File: src/rtl/riscv_defines.sv
// Shared core definitions: word width, memory access size encodings and the
// memory-stage FSM state type, plus small offset helpers used by the LSU path.
package riscv_defines;

  localparam int unsigned WORD_WIDTH = 32;

  localparam logic [1:0] MEM_BYTE = 2'b00;
  localparam logic [1:0] MEM_HALF = 2'b01;
  localparam logic [1:0] MEM_WORD = 2'b10;

  typedef enum logic [1:0] {
    IDLE        = 2'b00,
    WAIT_GNT    = 2'b01,
    WAIT_RVALID = 2'b10
  } mem_state_t;

  // Clears the offset bits below the access size so the access proceeds aligned.
  function automatic logic [1:0] align_offset(input logic [1:0] off, input logic [1:0] size);
    case (size)
      MEM_BYTE: align_offset = off;
      MEM_HALF: align_offset = {off[1], 1'b0};
      default:  align_offset = 2'b00;
    endcase
  endfunction

  function automatic logic is_misaligned(input logic [1:0] off, input logic [1:0] size);
    case (size)
      MEM_BYTE: is_misaligned = 1'b0;
      MEM_HALF: is_misaligned = off[0];
      default:  is_misaligned = |off;
    endcase
  endfunction

endpackage

File: src/rtl/mem_stage_lsu_align.sv
// Combinational LSU alignment: byte enables and store-data lane replication on
// the request side, load-data extraction and sign/zero extension on the response side.
module lsu_align
  import riscv_defines::*;
(
  input  logic [1:0]            addr_off,
  input  logic [1:0]            size,
  input  logic [WORD_WIDTH-1:0] wdata_raw,
  output logic [3:0]            be,
  output logic [WORD_WIDTH-1:0] wdata,
  input  logic [1:0]            rd_off,
  input  logic [1:0]            rd_size,
  input  logic                  rd_unsigned,
  input  logic [WORD_WIDTH-1:0] rdata,
  output logic [WORD_WIDTH-1:0] rd_ext
);

  logic [WORD_WIDTH-1:0] shifted;

  always_comb begin
    be    = 4'b1111;
    wdata = wdata_raw;
    case (size)
      MEM_BYTE: begin
        be    = 4'b0001 << addr_off;
        wdata = {4{wdata_raw[7:0]}};
      end
      MEM_HALF: begin
        be    = 4'b0011 << {addr_off[1], 1'b0};
        wdata = {2{wdata_raw[15:0]}};
      end
      default: ;
    endcase
  end

  always_comb begin
    shifted = rdata >> {rd_off, 3'b000};
    rd_ext  = shifted;
    case (rd_size)
      MEM_BYTE: rd_ext = {{24{~rd_unsigned & shifted[7]}},  shifted[7:0]};
      MEM_HALF: rd_ext = {{16{~rd_unsigned & shifted[15]}}, shifted[15:0]};
      default:  ;
    endcase
  end

endmodule

File: src/rtl/mem_stage.sv
// Memory stage: drives the req/gnt/rvalid data-memory handshake for loads and
// stores, passes ALU results through, registers one writeback result per op.
// Optional misaligned-access trap: define MEM_MISALIGN_TRAP_EN.
module mem_stage
  import riscv_defines::*;
(
  input  logic                  clk,
  input  logic                  rst_n,
  input  logic [WORD_WIDTH-1:0] ex_data_i,
  input  logic [WORD_WIDTH-1:0] rdata2_store_i,
  input  logic                  ex_valid_i,
  input  logic                  mem_req_i,
  input  logic                  mem_we_i,
  input  logic [1:0]            mem_size_i,
  input  logic                  mem_unsigned_i,
  output logic                  stall_o,
  output logic                  data_req_o,
  input  logic                  data_gnt_i,
  input  logic                  data_rvalid_i,
  output logic [WORD_WIDTH-1:0] data_addr_o,
  output logic                  data_we_o,
  output logic [3:0]            data_be_o,
  output logic [WORD_WIDTH-1:0] data_wdata_o,
  input  logic [WORD_WIDTH-1:0] data_rdata_i,
  output logic [WORD_WIDTH-1:0] wb_data_o,
  output logic                  wb_valid_o,
  output logic                  misaligned_o
);

  mem_state_t            state_q, state_d;
  logic [1:0]            off_q;
  logic [1:0]            size_q;
  logic                  uns_q;
  logic                  we_q;

  logic                  mem_start;
  logic                  misalign;
  logic                  issue;
  logic                  req;
  logic [1:0]            req_off;
  logic [3:0]            be;
  logic [WORD_WIDTH-1:0] wdata;
  logic [WORD_WIDTH-1:0] rd_ext;

  assign mem_start = ex_valid_i & mem_req_i & (state_q == IDLE);
`ifdef MEM_MISALIGN_TRAP_EN
  assign misalign  = mem_start & is_misaligned(ex_data_i[1:0], mem_size_i);
`else
  assign misalign  = 1'b0;
`endif
  assign issue     = mem_start & ~misalign;
  assign req       = issue | (state_q == WAIT_GNT);
  assign req_off   = align_offset(ex_data_i[1:0], mem_size_i);

  lsu_align u_lsu_align (
    .addr_off    (req_off),
    .size        (mem_size_i),
    .wdata_raw   (rdata2_store_i),
    .be          (be),
    .wdata       (wdata),
    .rd_off      (off_q),
    .rd_size     (size_q),
    .rd_unsigned (uns_q),
    .rdata       (data_rdata_i),
    .rd_ext      (rd_ext)
  );

  // Request fields come straight from the inputs, which upstream holds while stalled.
  assign data_req_o   = req;
  assign data_addr_o  = req ? {ex_data_i[WORD_WIDTH-1:2], 2'b00} : '0;
  assign data_we_o    = req & mem_we_i;
  assign data_be_o    = req ? be : '0;
  assign data_wdata_o = req ? wdata : '0;

  assign stall_o = issue | (state_q == WAIT_GNT) |
                   ((state_q == WAIT_RVALID) & ~data_rvalid_i);

  always_comb begin
    state_d = state_q;
    case (state_q)
      IDLE:        if (issue) state_d = data_gnt_i ? WAIT_RVALID : WAIT_GNT;
      WAIT_GNT:    if (data_gnt_i) state_d = WAIT_RVALID;
      WAIT_RVALID: if (data_rvalid_i) state_d = IDLE;
      default:     state_d = IDLE;
    endcase
  end

  always_ff @(posedge clk or negedge rst_n) begin
    if (!rst_n) begin
      state_q    <= IDLE;
      off_q      <= '0;
      size_q     <= '0;
      uns_q      <= 1'b0;
      we_q       <= 1'b0;
      wb_data_o  <= '0;
      wb_valid_o <= 1'b0;
    end else begin
      state_q    <= state_d;
      wb_valid_o <= 1'b0;
      if (state_q == IDLE && ex_valid_i && !mem_req_i) begin
        wb_data_o  <= ex_data_i;
        wb_valid_o <= 1'b1;
      end
      if (issue) begin
        off_q  <= req_off;
        size_q <= mem_size_i;
        uns_q  <= mem_unsigned_i;
        we_q   <= mem_we_i;
      end
      if (state_q == WAIT_RVALID && data_rvalid_i) begin
        wb_valid_o <= 1'b1;
        if (!we_q) wb_data_o <= rd_ext;
      end
    end
  end

`ifdef MEM_MISALIGN_TRAP_EN
  logic misaligned_q;

  always_ff @(posedge clk or negedge rst_n) begin
    if (!rst_n) misaligned_q <= 1'b0;
    else        misaligned_q <= misalign;
  end

  assign misaligned_o = misaligned_q;
`else
  assign misaligned_o = 1'b0;
`endif

endmodule

File: config.mk
export PLATFORM = asap7
export DESIGN_NAME = mem_stage
export DESIGN_NICKNAME = d
export VERILOG_FILES = /design/src/rtl/riscv_defines.sv /design/src/rtl/mem_stage_lsu_align.sv /design/src/rtl/mem_stage.sv
export SDC_FILE = /design/constraint.sdc
export NUM_CORES = 1
export LEC_CHECK = 0
export BUFFER_PORTS_ARGS = -buffer_cell BUFx2_ASAP7_75t_R
export CAP_MARGIN = 10
export CORE_MARGIN = 1
export CORE_UTILIZATION = 44
export CORNER = TC
export CTS_CLUSTER_DIAMETER = 50
export DETAILED_ROUTE_END_ITERATION = 16
export PLACE_DENSITY = 0.86
export SLEW_MARGIN = 5
export SYNTH_ARGS = -nofsm -noshare
export SYNTH_HDL_FRONTEND = slang
export SYNTH_SLANG_ARGS = --single-unit
File: constraint.sdc
# times in ps, capacitances in fF
create_clock -name clk -period 400 [get_ports clk]
set_clock_uncertainty 10 [all_clocks]
set_input_delay 60 -clock clk [delete_from_list [all_inputs] [get_ports clk]]
set_output_delay 60 -clock clk [all_outputs]
set_load 1 [all_outputs]
---- Word level (Yosys, flattened, before mapping) ----
Index checks and enable logic that the tools add are counted.
word-level totals
  logic and storage cells ................. 52
  bits in registers ....................... 41
operators by class
  equal/unequal tests ..................... 7
  shift operators ......................... 3
  bitwise gates (word level) .............. 10
  multiplexer cells ....................... 17
  reductions and logical operators ........ 8
operators by type and width
  operator             count
  $mux 32              5
  $pmux 32 s2          2
  $shr 32x5->32        1
  $mux 2               4
  $pmux 4 s2           1
  $and 1x1->1          6
  $eq 2x1->1 const B   3
  $logic_not 2->1      3
  $ne 2x2->1 const B   3
  $pmux 2 s3           1
  $mux 4               1
  $pmux 2 s2           1
  $shl 1x2->4 const A  1
  $shl 2x2->4 const A  1
  $logic_and 1x1->1    3
  $reduce_and 3->1     1
  $eq 2x2->1 const B   1
  $mux 1               2
  $not 1->1            2
  $or 1x1->1           2
  $logic_not 1->1      1

---- Logic depth before layout (Yosys ltp) ----
Gate-level depths: netlist of run 1.
  word-level depth ........................ 6
  depth in mapped cells ................... 6
  depth with buffers taken out ............ 5

---- Cells and area by module ----
Synthesis of run 1 repeated with hierarchy kept, for this count alone.
unflattened totals
  cell total of the unflattened synthesis .. 580
  area, all modules ....................... 72.200 µm²
modules (own cells, without submodules)
  module     times used  area each (µm²)  cells each
  mem_stage  1           53.042           361
  lsu_align  1           19.158           219

---- Least setup slack after synthesis of run 1 ----
OpenSTA, ideal clock, no wires.
  path kind ............................... register to output
  start ................................... register state_q[0]
  end ..................................... output port data_be_o[1]
  data arrival time ....................... 230.4 ps
  required time ........................... 330.0 ps
  cell stages (with the launch flop) ...... 7
  path buffers ............................ 1
  setup slack ............................. 99.6 ps
  cell sequence ........................... DFFASRHQNx1 AND3x4 NAND2x2 AOI21x1 BUFx2 OA21x2 AND2x2
on the way
  cells in the longest elaborated chain, start to end .. 4
ends and longest elaborated chain
  item                      RTL line         RTL
  start: declaration        mem_stage.sv:30  mem_state_t state_q, state_d;
  start signal: assignment  mem_stage.sv:98  state_q <= state_d;
  $logic_not 2->1           mem_stage.sv:45  assign mem_start = ex_valid_i & mem_req_i & (state_q == IDLE);
  $and 1x1->1               mem_stage.sv:45
  $or 1x1->1 *              mem_stage.sv:52  assign req = issue | (state_q == WAIT_GNT);
  $mux 4 *                  mem_stage.sv:72  assign data_be_o = req ? be : '0;
  end: declaration          mem_stage.sv:22  output logic [3:0] data_be_o,
Mark *: on every way between the ends. The rest lies on a longest branch, timed or not.

---- Final worst setup path of run 1 ----
  start ................................... register state_q[0]
  end ..................................... output port data_wdata_o[30]
on the way
  cells in the longest elaborated chain, start to end .. 4
ends and longest elaborated chain
  item              RTL line         RTL
  $logic_not 2->1   mem_stage.sv:45
  $and 1x1->1       mem_stage.sv:45
  $or 1x1->1 *      mem_stage.sv:52
  $mux 32 *         mem_stage.sv:73  assign data_wdata_o = req ? wdata : '0;
  end: declaration  mem_stage.sv:23  output logic [WORD_WIDTH-1:0] data_wdata_o,
Marked as above.

==> results.md, run 1 <==
- Root Buffer: BUFx4
- Largest net degree at the start of global routing: 44
- DR WL/cell: 1.97 um
- GR Util All Layers: 0.106
- Area Overhead vs Synth: 33.1%
- Cells after DPL: 785
- Slew Viols, Final: 0
- P per Cell Area: 9560 nW/um^2
- Clock share of power: 0.105
- Number of buffers added on ports: 207
- Die Span Y: 13.2 um
- TritonCTS clock tree: done
- Synth top cells by count: AND2x2 (103), AO21x1 (92), INVx1 (43)
- Async SR Flop Fraction: 1.00
- Setup TNS: 0 ps
- Num rows: 41
- Clk sink count: 41
- Most frequent cell after synthesis: AND2x2
- Post-synth top area cell: DFFASRHQNx1
- Final cell count without fillers: 794
- CTS Buffer Depth: 2
- Worst Path Required: 330 ps
- # DRC: 0
- Ant. Diodes: 0
- Synthesized area: 55.1 sq um
- Flop pwr share: 0.296
- Min Tclk post-route: 389 ps
- Unrepaired setup endpoints after global routing: no
- Worst Max-Slew Pin Slew: 175 ps
- H-tree levels: 2
- Ys flop type: DFFASRHQNx1
- CP Capture Type: primary output
- Fmax: 2570 MHz
- Final WL: 1.56 mm
- CTS buffer count: 5
- Via-per-instance ratio: 6.65
- Worst hold path type: in2reg
- Number of distinct library cells after synthesis: 28
- Startpoint types: flip-flop
- Total power: 0.702 mW
- Worst R2R Setup Slack: 72 ps
- Routability congestion estimate from global placement: 0.606
- Die area: 174 sq um
- Vias: 5284
- Synth area leaders: DFFASRHQNx1 (28%), AND2x2 (16%), AO21x1 (15%)
- Core ar.: 123 sq um
- Worst setup margin: 10.7 ps
- MaxCap Viol Count: 0
- Worst slack at placement: 50.6 ps
- Top cell type's share of synthesized area: 0.282
- Initial core utilization: 0.448
- Sequential area share after synthesis: 0.282
- YS warnings: 1
- Share of cells above drive strength 1: 0.572
- Pleak: 59.7 nW
- Synth Area per Inst: 0.114 sq um
- Clk slew on worst S/H paths: 24 ps
- Combinational Power Share: 0.599
- Crit-path max FO: 43
- Post-DRT Antenna Nets: 0
- Critical path class: reg2out
- Drt first-iter violations: 193
- Cells after synthesis: 483
- Internal: 0.446 mW
- Worst Path Arrival: 319 ps
- Layout net count: 818
- HPWL after detailed placement: 1.27 mm
- Chip width: 13.2 um
- Worst skew pair latency: 56 ps
- NetSw: 0.256 mW
- Ports: 211
- DR pass1 iterations: 4
- Status: completed
- Maximum vdd ir drop: 5.42 mV
- First-pass GRT wire length: 2.42 mm
- Yosys reg bits: 41
- Slew HR: 0.452
- Hold Fails Final Rpt: 0
- Vias in the first global route: 4966
- Final-report setup violation count: 0
- Final Cycle Share: 0.973
- Sw frac: 0.364
- Aggregate global routing overflow: 0
-- cell families after synthesis --
| kind of cell | after synthesis | share of synthesized area |
|---|---|---|
| DFF | 41 | 0.282 |
| and+or+nand+nor | 176 | 0.284 |
| buffers and inverters | 82 | 0.0870 |
| AOI/OAI and AO/OA | 182 | 0.346 |
| other | 2 | 0.00159 |
-- cell type report --
class                   count  area [sq um]
multi-input cells         358          34.7
clock inverters             1        0.0729
inverters                  45          2.00
tie cells                  44          1.92
flip-flops and latches     41          15.5
clock buffers               6         0.714
repair buffers            217          16.0
well taps                  82          2.39
fillers                   658          49.8
-- power by group through the flow --
| stage | Combinational [mW] | Clock [mW] | Sequential (mW) |
|---|---|---|---|
| after floorplan | 0.301 | 0 | 0.208 |
| after global placement | 0.412 | 0 | 0.211 |
| after detailed placement | 0.418 | 0 | 0.212 |
| after CTS | 0.420 | 0.0744 | 0.208 |
| after global routing | 0.441 | 0.0780 | 0.210 |
| final | 0.420 | 0.0736 | 0.208 |
-- per-stage QoR --
stage | area [sq um] | utilization | hold slack [ps]
after global routing | 73.4 | 0.596 | 10.1
after CTS | 73.3 | 0.595 | 11.6
after global placement | 72.4 | 0.588 | 64.2
after detailed placement | 72.4 | 0.588 | 64.6
after floorplan | 57.0 | - | 28.8
final | 73.4 | 0.596 | 12.8
-- layout by cell type, fill, tap and decap left out, types with 2 or more instances in the layout --
cell | netlist | final
AOI21x1 | 10 | 10
INVx2 | 2 | 2
AO22x1 | 8 | 8
BUFx2 | 34 | 207
OAI21x1 | 8 | 8
OA21x2 | 20 | 20
AO21x1 | 92 | 92
AND3x1 | 8 | 8
AOI22x1 | 6 | 6
AND2x2 | 103 | 103
AND4x1 | 3 | 3
BUFx3 | 2 | 9
OR2x2 | 18 | 18
TIEHIx1 | 1 | 41
NAND2x1 | 23 | 23
OA22x2 | 16 | 16
BUFx4 | 0 | 5
NOR2x1 | 17 | 17
INVx1 | 43 | 43
OA211x2 | 20 | 20
DFFASRHQNx1 | 41 | 41
TIELOx1 | 1 | 3
-- registers in the layout (all words and copies together), names as in the netlist --
register    cells
wb_data_o      32
state_q         2
we_q            1
uns_q           1
size_q          2
wb_valid_o      1
off_q           2
-- path summary, 6_finish.rpt --
path	cells past startpoint	from	to
min in group asynchronous	1	rst_n	wb_data_o[15]
min reg2reg	2	wb_data_o[11]	wb_data_o[11]
max	6	state_q[0]	data_wdata_o[30]
max reg2reg	7	state_q[0]	wb_data_o[13]
min	2	data_gnt_i	state_q[1]
max in group asynchronous	1	rst_n	off_q[1]
-- worst max-delay path, stage by stage, from the launching register on --
cell	delay [ps]
DFFASRHQNx1	68
AND3x4	37
NAND2x2	23
AOI21x1	19
BUFx6f	32
OA211x2	51
BUFx2	21
-- per-layer routing --
metal  global-route usage  wire (um)
M7                      0          0
M4                 0.0499        224
M2                  0.229        536
M3                  0.200        706
M6                      0          0
M5                 0.0445         97
-- timing repair --
| action | in CTS | in global routing |
|---|---|---|
| cloned | 0 | 0 |
| hold buffers | 0 | 0 |
| endpoints found under the setup margin | 11 | 8 |
| gates resized for setup | 2 | 2 |
| setup buffers | 1 | 1 |
| pin swaps | 0 | 1 |
(Power assumes the default switching activity.)
==> run 2: changes to the inputs <==
--- a/config.mk
+++ b/config.mk
@@ -12,8 +12,10 @@
 export CORNER = TC
 export CTS_CLUSTER_DIAMETER = 50
 export DETAILED_ROUTE_END_ITERATION = 16
-export PLACE_DENSITY = 0.86
+export PLACE_DENSITY = 0.83
 export SLEW_MARGIN = 5
 export SYNTH_ARGS = -nofsm -noshare
 export SYNTH_HDL_FRONTEND = slang
+export SYNTH_HIERARCHICAL = 1
+export SYNTH_MINIMUM_KEEP_SIZE = 0
 export SYNTH_SLANG_ARGS = --single-unit
==> constraint.sdc (replaced) <==
# times in ps, capacitances in fF
create_clock -name clk -period 420 [get_ports clk]
set_clock_uncertainty 10 [all_clocks]
set_input_delay 63 -clock clk [delete_from_list [all_inputs] [get_ports clk]]
set_output_delay 63 -clock clk [all_outputs]
set_load 1 [all_outputs]
==> results.md, run 2 <==
- Status: completed
- Slew HR: 0.362
- Post-synth top area cell: DFFASRHQNx1
- CTS Buffer Depth: 2
- Worst Path Required: 347 ps
- NetSw: 0.255 mW
- YS warnings: 33
- Slew Viols, Final: 0
- Clk sink count: 41
- CP max stage delay: 93 ps
- Worst hold path type: in2reg
- Hold Fails Final Rpt: 0
- Layout net count: 884
- Most common cell after layout, fill and taps aside: BUFx2
- CP Capture Type: primary output
- Ports: 211
- Crit-path max FO: 42
- Synth Area per Inst: 0.124 sq um
- Hold path cells: 2
- Final-report setup violation count: 0
- Worst Hold Launch: mem_unsigned_i
- Most frequent cell after synthesis: AND2x2
- Worst setup path startpoint: state_q[0]
- Reg with most FFs: wb_data_o
- Number of buffers added on ports: 207
- Chip width: 14.8 um
- Core ar.: 162 sq um
- Largest net degree at the start of global routing: 43
- Ys flop type: DFFASRHQNx1
- # DRC: 0
- Post-CTS sizing: 0
- Worst Max-Slew Pin Slew: 204 ps
- Synth area leaders: DFFASRHQNx1 (22%), OA31x2 (19%), AND2x2 (14%)
- Top cell type's share of synthesized area: 0.215
- Flop pwr share: 0.257
- CP Cell Sequence: INVx2, OA21x2, BUFx3, AND2x2, BUFx2
- CTS buffer count: 5
- Clock share of power: 0.105
- Sw frac: 0.368
- Fmax: 2440 MHz
- Worst skew pair latency: 58 ps
- Placement Cell Area: 86.2 sq um
- H-tree levels: 2
- Aggregate global routing overflow: 0
- Initial core utilization: 0.446
- Combinational Power Share: 0.637
- DR pass1 iterations: 4
- Die area: 219 sq um
- TritonCTS clock tree: done
- Total power: 0.691 mW
- Final WL: 1.90 mm
- Min Tclk post-route: 409 ps
- Final Instance Area: 87.1 sq um
- Cells after synthesis: 580
- Worst R2R Setup Slack: 42 ps
- Slowest cell on crit path: DFFASRHQNx1
- Die Span Y: 14.8 um
- Post-DRT Antenna Nets: 0
- Reg2Reg Depth: 9
- Via-per-instance ratio: 7.20
- DR WL/cell: 2.17 um
- HPWL after detailed placement: 1.47 mm
- Synthesized area: 72.2 sq um
- Number of distinct library cells after synthesis: 34
- Maximum vdd ir drop: 1.88 mV
- Ant. Diodes: 0
- P per Cell Area: 7940 nW/um^2
- Routability congestion estimate from global placement: 0.599
- Internal: 0.436 mW
- Post-CTS Setup Bufs: 0
- Worst Path Arrival: 336 ps
- Unrepaired setup endpoints after global routing: no
- Num rows: 47
- Share of cells above drive strength 1: 0.589
- Reg-to-Reg End: wb_data_o[24]
- MaxCap Viol Count: 0
- Startpoint types: flip-flop
- Clk slew on worst S/H paths: 26 ps
- Async SR Flop Fraction: 1.00
- GR Util All Layers: 0.102
- Vias: 6283
- Critical path class: reg2out
- Worst R2R Start: off_q[1]
- Synth top cells by count: AND2x2 (118), AO21x1 (96), OA31x2 (62)
- Max reg flops: 32
- Commonest non-fill, non-tap cells in the layout: BUFx2 (208), AND2x2 (118), AO21x1 (96)
- Final Cycle Share: 0.974
- Endpoint of the worst hold path: uns_q
- First-pass GRT wire length: 2.83 mm
- Area Overhead vs Synth: 20.6%
- Vias in the first global route: 5650
- Hold Buf Count CTS: 0
- Root Buffer: BUFx4
- Drt first-iter violations: 223
- Setup TNS: 0 ps
- Pleak: 66.9 nW
- Yosys reg bits: 41
- Sequential area share after synthesis: 0.215
-- run 2: worst max-delay path by stage --
stage          cells after the start         endpoint  slack, ps
3_5_place_dp                       9    wb_data_o[21]         51
2_1_floorplan                      9    wb_data_o[26]         72
6_report                           5   data_addr_o[2]         11
5_1_grt                            5  data_addr_o[28]          2
4_1_cts                            5   data_addr_o[2]         19
3_3_place_gp                       9    wb_data_o[30]         57
-- run 2: cells by family (layout without fill, tap and decap cells) --
group | after synthesis | after routing | synth area share
compound gates | 184 | 184 | 0.347
flops | 41 | 41 | 0.215
other cells | 2 | 44 | 0.00121
buf+inv | 130 | 287 | 0.134
simple gates | 223 | 223 | 0.302
-- run 2: metal layers --
metal	vias up	wire (um)	global-route usage
M7	-	0	0
M6	0	0	0
M5	0	93	0.0298
M4	114	313	0.0502
M3	532	846	0.192
M2	3244	643	0.227
M1	2393	-	-
-- run 2: final cells by class --
cell class | instances | area (sq um)
clock buffers | 7 | 0.758
clock inverters | 1 | 0.0729
fillers | 842 | 74.7
inverters | 57 | 2.64
multi-input cells | 407 | 46.9
flip-flops and latches | 41 | 15.5
well taps | 94 | 2.74
tie cells | 44 | 1.92
repair buffers | 222 | 16.5
-- run 2: critical path: cells and delay by family, from the launching register on --
kind / cells / cell delay [ps]
AO/OA/AOI/OAI: 1 / 35
AND/OR/NAND/NOR: 1 / 39
flip-flops: 1 / 93
buffers and inverters: 3 / 90
-- run 2: power groups by stage --
stage | Clock, mW | Combinational [mW] | Sequential, mW
5_1_grt | 0.0767 | 0.460 | 0.180
4_1_cts | 0.0725 | 0.441 | 0.178
6_report | 0.0728 | 0.440 | 0.178
2_1_floorplan | 0 | 0.352 | 0.179
3_5_place_dp | 0 | 0.439 | 0.181
3_3_place_gp | 0 | 0.436 | 0.181
-- run 2: stage by stage --
stage | setup slack [ps] | instances | hold WS, ps | util
2_1_floorplan | 72.1 | 622 | 31.8 | -
3_3_place_gp | 57.5 | 865 | 66.8 | 0.533
3_5_place_dp | 50.5 | 865 | 67.4 | 0.533
4_1_cts | 19.2 | 873 | 12.0 | 0.538
5_1_grt | 1.54 | 873 | 10.7 | 0.538
6_report | 11.0 | 873 | 11.8 | 0.538
==> run 3: changes to the inputs <==
--- a/config.mk
+++ b/config.mk
@@ -8,11 +8,12 @@
 export BUFFER_PORTS_ARGS = -buffer_cell BUFx2_ASAP7_75t_R
 export CAP_MARGIN = 10
 export CORE_MARGIN = 1
-export CORE_UTILIZATION = 44
+export CORE_UTILIZATION = 52
 export CORNER = TC
 export CTS_CLUSTER_DIAMETER = 50
 export DETAILED_ROUTE_END_ITERATION = 16
-export PLACE_DENSITY = 0.83
+export PLACE_DENSITY = 0.93
+export RECOVER_POWER = 50
 export SLEW_MARGIN = 5
 export SYNTH_ARGS = -nofsm -noshare
 export SYNTH_HDL_FRONTEND = slang
==> results.md, run 3 (synthesized netlist as in run 2, its figures left out) <==
- H-tree levels: 2
- Reg2Reg Depth: 8
- Share of cells above drive strength 1: 0.586
- CTS Buffer Depth: 2
- Worst Max-Slew Pin Slew: 204 ps
- Final WL: 1.94 mm
- Min Tclk post-route: 405 ps
- CP max stage delay: 93 ps
- Worst Path Arrival: 332 ps
- Fillers: 693
- Pleak: 66.5 nW
- Final-report setup violation count: 0
- Startpoint types: flip-flop
- Register Area: 15.5 sq um
- Slew Viols, Final: 0
- Post-DRT Antenna Nets: 0
- Hold Fails Final Rpt: 0
- Multi-input logic area: 46.8 sq um
- Hold Buf Count CTS: 0
- Setup TNS: 0 ps
- Status: completed
- Post-CTS sizing: 0
- # DRC: 0
- Ant. Diodes: 0
- Critical path class: reg2out
- Crit-path max FO: 26
- Slew HR: 0.362
- Clk slew on worst S/H paths: 23 ps
- DR pass1 iterations: 4
- CTS buffer count: 5
- Via-per-instance ratio: 7.43
- MaxCap Viol Count: 0
- Total power: 0.692 mW
- Vias in the first global route: 5843
- Slowest cell on crit path: DFFASRHQNx1
- Drt first-iter violations: 175
- Area Overhead vs Synth: 19.9%
- Root Buffer: BUFx4
- Commonest non-fill, non-tap cells in the layout: BUFx2 (208), AND2x2 (118), AO21x1 (96)
- Routability congestion estimate from global placement: 0.618
- Layout net count: 882
- CP delay by family, top: flip-flops
- Largest net degree at the start of global routing: 42
- Max reg flops: 32
- Post-CTS Setup Bufs: 0
- Chip width: 13.8 um
- HPWL after detailed placement: 1.49 mm
- Aggregate global routing overflow: 0
- Num rows: 43
- First-pass GRT wire length: 2.99 mm
- CP Capture Type: primary output
- Die Span Y: 13.8 um
- TritonCTS clock tree: done
- Reg with most FFs: wb_data_o
- Hold path cells: 2
- Die area: 190 sq um
- Final Cycle Share: 0.963
- Fmax: 2470 MHz
- Vias: 6406
- DR WL/cell: 2.25 um
- Number of buffers added on ports: 207
- Initial core utilization: 0.531
- Ports: 211
- Worst skew pair latency: 56 ps
- Core ar.: 136 sq um
- Worst hold path type: in2reg
- Clk sink count: 41
- Most common cell after layout, fill and taps aside: BUFx2
- Unrepaired setup endpoints after global routing: no
- Maximum vdd ir drop: 3.06 mV
- GR Util All Layers: 0.120
- Instance count on the critical path: 5
- Worst Path Required: 347 ps
- CP Cell Sequence: INVx2, OA21x2, BUFx3, AND2x2, BUFx2
- Buffer and inverter count on the worst path: 3
- P per Cell Area: 7990 nW/um^2
run 3: cell types whose count changed in the layout (fill, tap and decap cells not counted), sizes merged:
cell,change
BUF,-3
run 3: path summary, 6_finish.rpt:
check / startpoint / endpoint / slack (ps)
min in group asynchronous: rst_n / wb_data_o[10] / 22
max: state_q[0] / data_addr_o[13] / 15
min: mem_unsigned_i / uns_q / 15
max in group asynchronous: rst_n / size_q[0] / 331
max reg2reg: off_q[1] / wb_data_o[25] / 46
min reg2reg: off_q[0] / off_q[0] / 67
run 3: report_power, final:
part / switching [mW] / internal (mW)
logic: 0.203 / 0.239
clock network: 0.0397 / 0.0326
registers: 0.0152 / 0.163
run 3: through the flow:
step | hold slack (ps) | util | setup slack (ps) | instances | area (sq um)
6_report | 14.8 | 0.636 | 15.4 | 862 | 86.6
3_5_place_dp | 66.8 | 0.631 | 49.8 | 855 | 85.8
2_1_floorplan | 31.8 | - | 72.1 | 622 | 74.0
3_3_place_gp | 66.7 | 0.631 | 58.2 | 855 | 85.8
5_1_grt | 13.7 | 0.636 | 3.66 | 862 | 86.6
4_1_cts | 14.5 | 0.637 | 16.9 | 862 | 86.6
run 3: final cells by class:
| class | count | share of cell area |
|---|---|---|
| clock buffer | 6 | 0.00825 |
| timing repair buffer | 220 | 0.189 |
| clock inverter | 1 | 0.000842 |
| tap | 86 | 0.0290 |
| multi-input combinational | 407 | 0.541 |
| tie | 44 | 0.0222 |
| sequential | 41 | 0.180 |
| inverter | 57 | 0.0305 |
run 3: routing by layer:
layer,routed length (um),GRT usage,vias up
M7,0,0,-
M4,328,0.0514,125
M6,0,0,0
M3,898,0.228,706
M5,107,0.0413,0
M1,-,-,2388
M2,606,0.267,3187
